$ cat config.mk
export PLATFORM = ihp-sg13g2
export DESIGN_NAME = sync_fifo_flags
export DESIGN_NICKNAME = d
export VERILOG_FILES = /design/src/rtl/sync_fifo_flags.sv
export SDC_FILE = /design/constraint.sdc
export NUM_CORES = 2
export LEC_CHECK = 0
export BUFFER_PORTS_ARGS = -buffer_cell sg13g2_buf_4
export CAP_MARGIN = 20
export CORE_UTILIZATION = 45
export DETAILED_ROUTE_END_ITERATION = 10
export PLACE_DENSITY = 0.64
export SLEW_MARGIN = 10
export SYNTH_ARGS = -nofsm -noshare
export SYNTH_HDL_FRONTEND = slang
export SYNTH_SLANG_ARGS = --single-unit
$ cat constraint.sdc
create_clock -name clk -period 1.6 [get_ports clk]
set_clock_uncertainty 0.05 [all_clocks]
set_input_delay 0.32 -clock clk [delete_from_list [all_inputs] [get_ports clk]]
set_output_delay 0.32 -clock clk [all_outputs]
set_load 0.02 [all_outputs]
$ cat src/rtl/sync_fifo_flags.sv
// Single-clock FIFO with binary pointers, fill level, programmable almost flags,
// selectable FWFT / registered read, and sticky overflow/underflow error flags.
module sync_fifo_flags #(
    parameter int DATA_SIZE     = 256,
    parameter int ARRAY_SIZE    = 3,
    parameter int FWFT          = 1,
    parameter int AFULL_THRESH  = 6,
    parameter int AEMPTY_THRESH = 1
) (
    input  logic                  clk,
    input  logic                  rst_n,
    input  logic [DATA_SIZE-1:0]  wdata,
    input  logic                  winc,
    output logic                  wfull,
    output logic                  walmost_full,
    output logic [DATA_SIZE-1:0]  rdata,
    input  logic                  rinc,
    output logic                  rempty,
    output logic                  ralmost_empty,
    output logic                  rvalid,
    output logic [ARRAY_SIZE:0]   count,
    output logic                  overflow,
    output logic                  underflow,
    input  logic                  clr_err
);

    localparam int CW    = ARRAY_SIZE + 1;
    localparam int DEPTH = 1 << ARRAY_SIZE;
    localparam logic [CW-1:0] DEPTH_C = CW'(DEPTH);
    localparam logic [CW-1:0] AFULL_C = CW'(AFULL_THRESH);
    localparam logic [CW-1:0] AEMPT_C = CW'(AEMPTY_THRESH);

    logic [DATA_SIZE-1:0] mem [DEPTH];
    logic [CW-1:0]        wptr;
    logic [CW-1:0]        rptr;
    logic [CW-1:0]        count_nxt;
    logic                 wr_acc;
    logic                 rd_acc;

    // A read never passes a write through when full, and a write is never
    // visible to a same-cycle read when empty: acceptance uses current flags.
    assign wr_acc = winc && !wfull;
    assign rd_acc = rinc && !rempty;

    always_comb begin
        count_nxt = count;
        if (wr_acc && !rd_acc)
            count_nxt = count + 1'b1;
        else if (rd_acc && !wr_acc)
            count_nxt = count - 1'b1;
    end

    // Flags are registered from next-count so they always agree with count.
    always_ff @(posedge clk or negedge rst_n) begin
        if (!rst_n) begin
            wptr          <= '0;
            rptr          <= '0;
            count         <= '0;
            rempty        <= 1'b1;
            wfull         <= 1'b0;
            ralmost_empty <= 1'b1;
            walmost_full  <= 1'b0;
        end else begin
            if (wr_acc)
                wptr <= wptr + 1'b1;
            if (rd_acc)
                rptr <= rptr + 1'b1;
            count         <= count_nxt;
            rempty        <= (count_nxt == '0);
            wfull         <= (count_nxt == DEPTH_C);
            walmost_full  <= (count_nxt >= AFULL_C);
            ralmost_empty <= (count_nxt <= AEMPT_C);
        end
    end

    always_ff @(posedge clk) begin
        if (wr_acc)
            mem[wptr[ARRAY_SIZE-1:0]] <= wdata;
    end

    // A new error event in the same cycle as clr_err keeps the flag set.
    always_ff @(posedge clk or negedge rst_n) begin
        if (!rst_n) begin
            overflow  <= 1'b0;
            underflow <= 1'b0;
        end else begin
            if (winc && wfull)
                overflow <= 1'b1;
            else if (clr_err)
                overflow <= 1'b0;
            if (rinc && rempty)
                underflow <= 1'b1;
            else if (clr_err)
                underflow <= 1'b0;
        end
    end

    generate
        if (FWFT != 0) begin : g_fwft
            assign rdata  = mem[rptr[ARRAY_SIZE-1:0]];
            assign rvalid = ~rempty;
        end else begin : g_reg
            always_ff @(posedge clk or negedge rst_n) begin
                if (!rst_n) begin
                    rdata  <= '0;
                    rvalid <= 1'b0;
                end else begin
                    rvalid <= rd_acc;
                    if (rd_acc)
                        rdata <= mem[rptr[ARRAY_SIZE-1:0]];
                end
            end
        end
    endgenerate

    // Pointer MSBs only disambiguate wrap; occupancy is tracked by count.
    logic unused_ptr_msb;
    assign unused_ptr_msb = wptr[ARRAY_SIZE] ^ rptr[ARRAY_SIZE];

endmodule

==> reports/results.tsv <==
metric	value	unit
Yosys warnings	1	
row count	164	
final setup margin	-0.4105	ns
outcome	complete, but fails checks	
CTS H-tree depth	6	
f_max	497.4	MHz
commonest cells in the netlist	mux2_1 (2304), dfrbpq_1 (2064), mux4_1 (512)	
fill count	17800	
Worst-Margin Slew	0.2572	ns
Worst Path Required	1.23	ns
Reg2Reg Capture Point	mem[0][182]	
TritonCTS Sinks	2064	
Synth cell types	32	
pwr/cell area	1113	mW/mm^2
Final Wtd Congestion	0.5022	
syn avg cell area	31.19	um^2
first-pass GRT wire length	476300	um
Cells after DPL	8254	
Seq/Total Area, Yosys	57.81	%
ranking of synthesized cells by area	dfrbpq_1 (58%), mux2_1 (24%), mux4_1 (11%), buf_16 (3.0%), buf_8 (1.7%)	
Final HPWL DP	237500	um
Vias/cell	5.759	
routed len/inst	35.92	um
Die ar.	0.4336	mm^2
TritonCTS buffer count	339	
ys flop type	dfrbpq_1	
crit path time final	2.011	ns
r2r worst-path depth	6	
kind of critical path	reg2out	
Fin. Hold Viols	0	
Residual DRC	0	
WHS Path Cells	2	
R2R setup slack	0.08	ns
max-fanout violation count	1	
Finished Cell Area	0.2241	mm^2
chip width	658.5	um
Tcrit/Tclk final	125.7	%
post-route ant nets	0	
GRT Total Usage	9.345	%
Hold Crit Start	overflow	
max cap viols	0	
Vias	51400	
GR Overflow Total	0	
CP Data Arrival Time	1.64	ns
Final Slew Violations	0	
Util after Layout	58.01	%
Ports	528	
CTS tree	done	
Post-DP Area	0.1994	mm^2
Critical Path Fanout Max	8	
Final Routed Wirelength	320600	um
Post-Syn Area	0.1749	mm^2
most numerous cell in the Yosys netlist	mux2_1	
initial antenna violation count	7	
pre-CTS WS	-0.4127	ns
Clock Latency Late Sink	0.45	ns
Hold EP	overflow	
# Taps	0	
Hold Path Class	reg2reg	
final setup violation count	256	
DRT Pass-1 Iters	4	
Gate Count Post-Synth	5607	
post-synth top area share	57.81	%
RSZ-0062 raised after global routing	yes	
initial core utilization	45.29	%
Reg area	0.1011	mm^2
violated checks	max-fanout violations, negative setup slack	
flops & latches, synth	2064	
area of the multi-input gates	0.06228	mm^2
clock root buffer	buf_16	
reg2reg start	wfull	
area leader, netlist	dfrbpq_1	
largest net degree at the start of global routing	17	
PortBufs	527	
core area	0.3862	mm^2
Die Ht	658.5	um
Area growth syn-to-layout	28.10	%
Non-Filler Instances	8925	
initial drt markers	1753	
VDD IR-drop max	17.70	mV
worst rel slew slack	89.74	%
type of origin of the critical path	flip-flop	
share of cells above drive strength 1	18.75	%
CP Capture Type	primary output	
Worst-path clk slew	0.02	ns
CTS max path bufs	4	
vias in the first global route	59620	
Leak	12370	nW
Final #Nets	9180	
[cells by family after synthesis]
family,after synthesis,share of synthesized area (%)
buffers and inverters,663,6.714
and+or+nand+nor,39,0.2500
DFF,2064,57.81
muxes,2816,35.05
other,1,0.004149
AOI/OAI and AO/OA,14,0.08705
xor gates and xnor gates,10,0.08299
[what timing repair did]
| action | 4_1_cts | 5_1_grt |
|---|---|---|
| resized for setup | 311 | 165 |
| setup buffers | 35 | 49 |
| setup endpoints to repair | 287 | 285 |
| hold buffers | 260 | 0 |
| hold endpoints to repair | 2060 | 0 |
[sequential cells by signal (all words and copies together), names as in the netlist]
| signal | cells |
|---|---|
| overflow | 1 |
| wptr | 3 |
| underflow | 1 |
| rempty | 1 |
| rptr | 3 |
| mem | 2048 |
| wfull | 1 |
| ralmost_empty | 1 |
| count | 4 |
| walmost_full | 1 |
[how the worst max path moves through the flow]
stage,start,slack [ns],to
global placement,rptr[0],-0.21,rdata[245]
CTS,rptr[0],-0.64,rdata[95]
finish,rptr[0],-0.41,rdata[178]
global route,rptr[0],-0.69,rdata[28]
floorplan,rptr[0],0.22,rdata[100]
detailed placement,winc,-0.41,mem[4][103]
[where the power goes]
group	switching [mW]	internal (mW)
combinational	31.1	56.8
sequential	8.90	105
clock	15.9	31.4
[cells in the final DEF, fill, tap and decap left out, types with 4 or more instances in the layout]
master and instances:
dlygate4sd3_1 260, mux2_1 2178, buf_8 393, buf_16 500, and2_1 4, nor3_2 5, nor2_2 4, nand2_1 4
a22oi_1 4, mux4_1 512, xnor2_1 10, buf_1 136, inv_1 5, buf_2 125, tiehi 2048, nor3_1 4
buf_4 513, dfrbpq_1 2062, mux2_2 126
[routing by layer]
layer	wire length, um	part of all wire (%)	track usage [%]
Metal4	2136	0.67	0.01695
Metal3	149100	47	16.07
Metal5	51	0.016	0
Metal2	169200	53	21.71
[cell type report]
type / instances / area share [%]
diodes: 2 / 0.004859
clock buffers: 345 / 6.984
inverters: 5 / 0.01215
multi-input cells: 2879 / 27.79
flip-flops and latches: 2064 / 45.13
tie cells: 2048 / 6.634
repair buffers: 1582 / 13.44
[metrics by stage]
step	TNS (ns)	hold slack, ns	power [mW]
global placement	-58.69	0.2433	194.0
finish	-80.89	0.2541	249.4
CTS	-147.09	0.1844	248.5
detailed placement	-62.25	0.2496	195.4
global route	-158.35	0.2152	259.4
floorplan	0	0.2485	166.2
[worst max-delay path, stage by stage (launching register included)]
cell and delay (ns):
dfrbpq_2 0.20, buf_16 0.09, buf_4 0.12, buf_16 0.10, buf_8 0.10, buf_16 0.09, mux4_1 0.23, mux2_1 0.16
buf_4 0.10
Note: power is estimated with default switching activity, not from simulation.
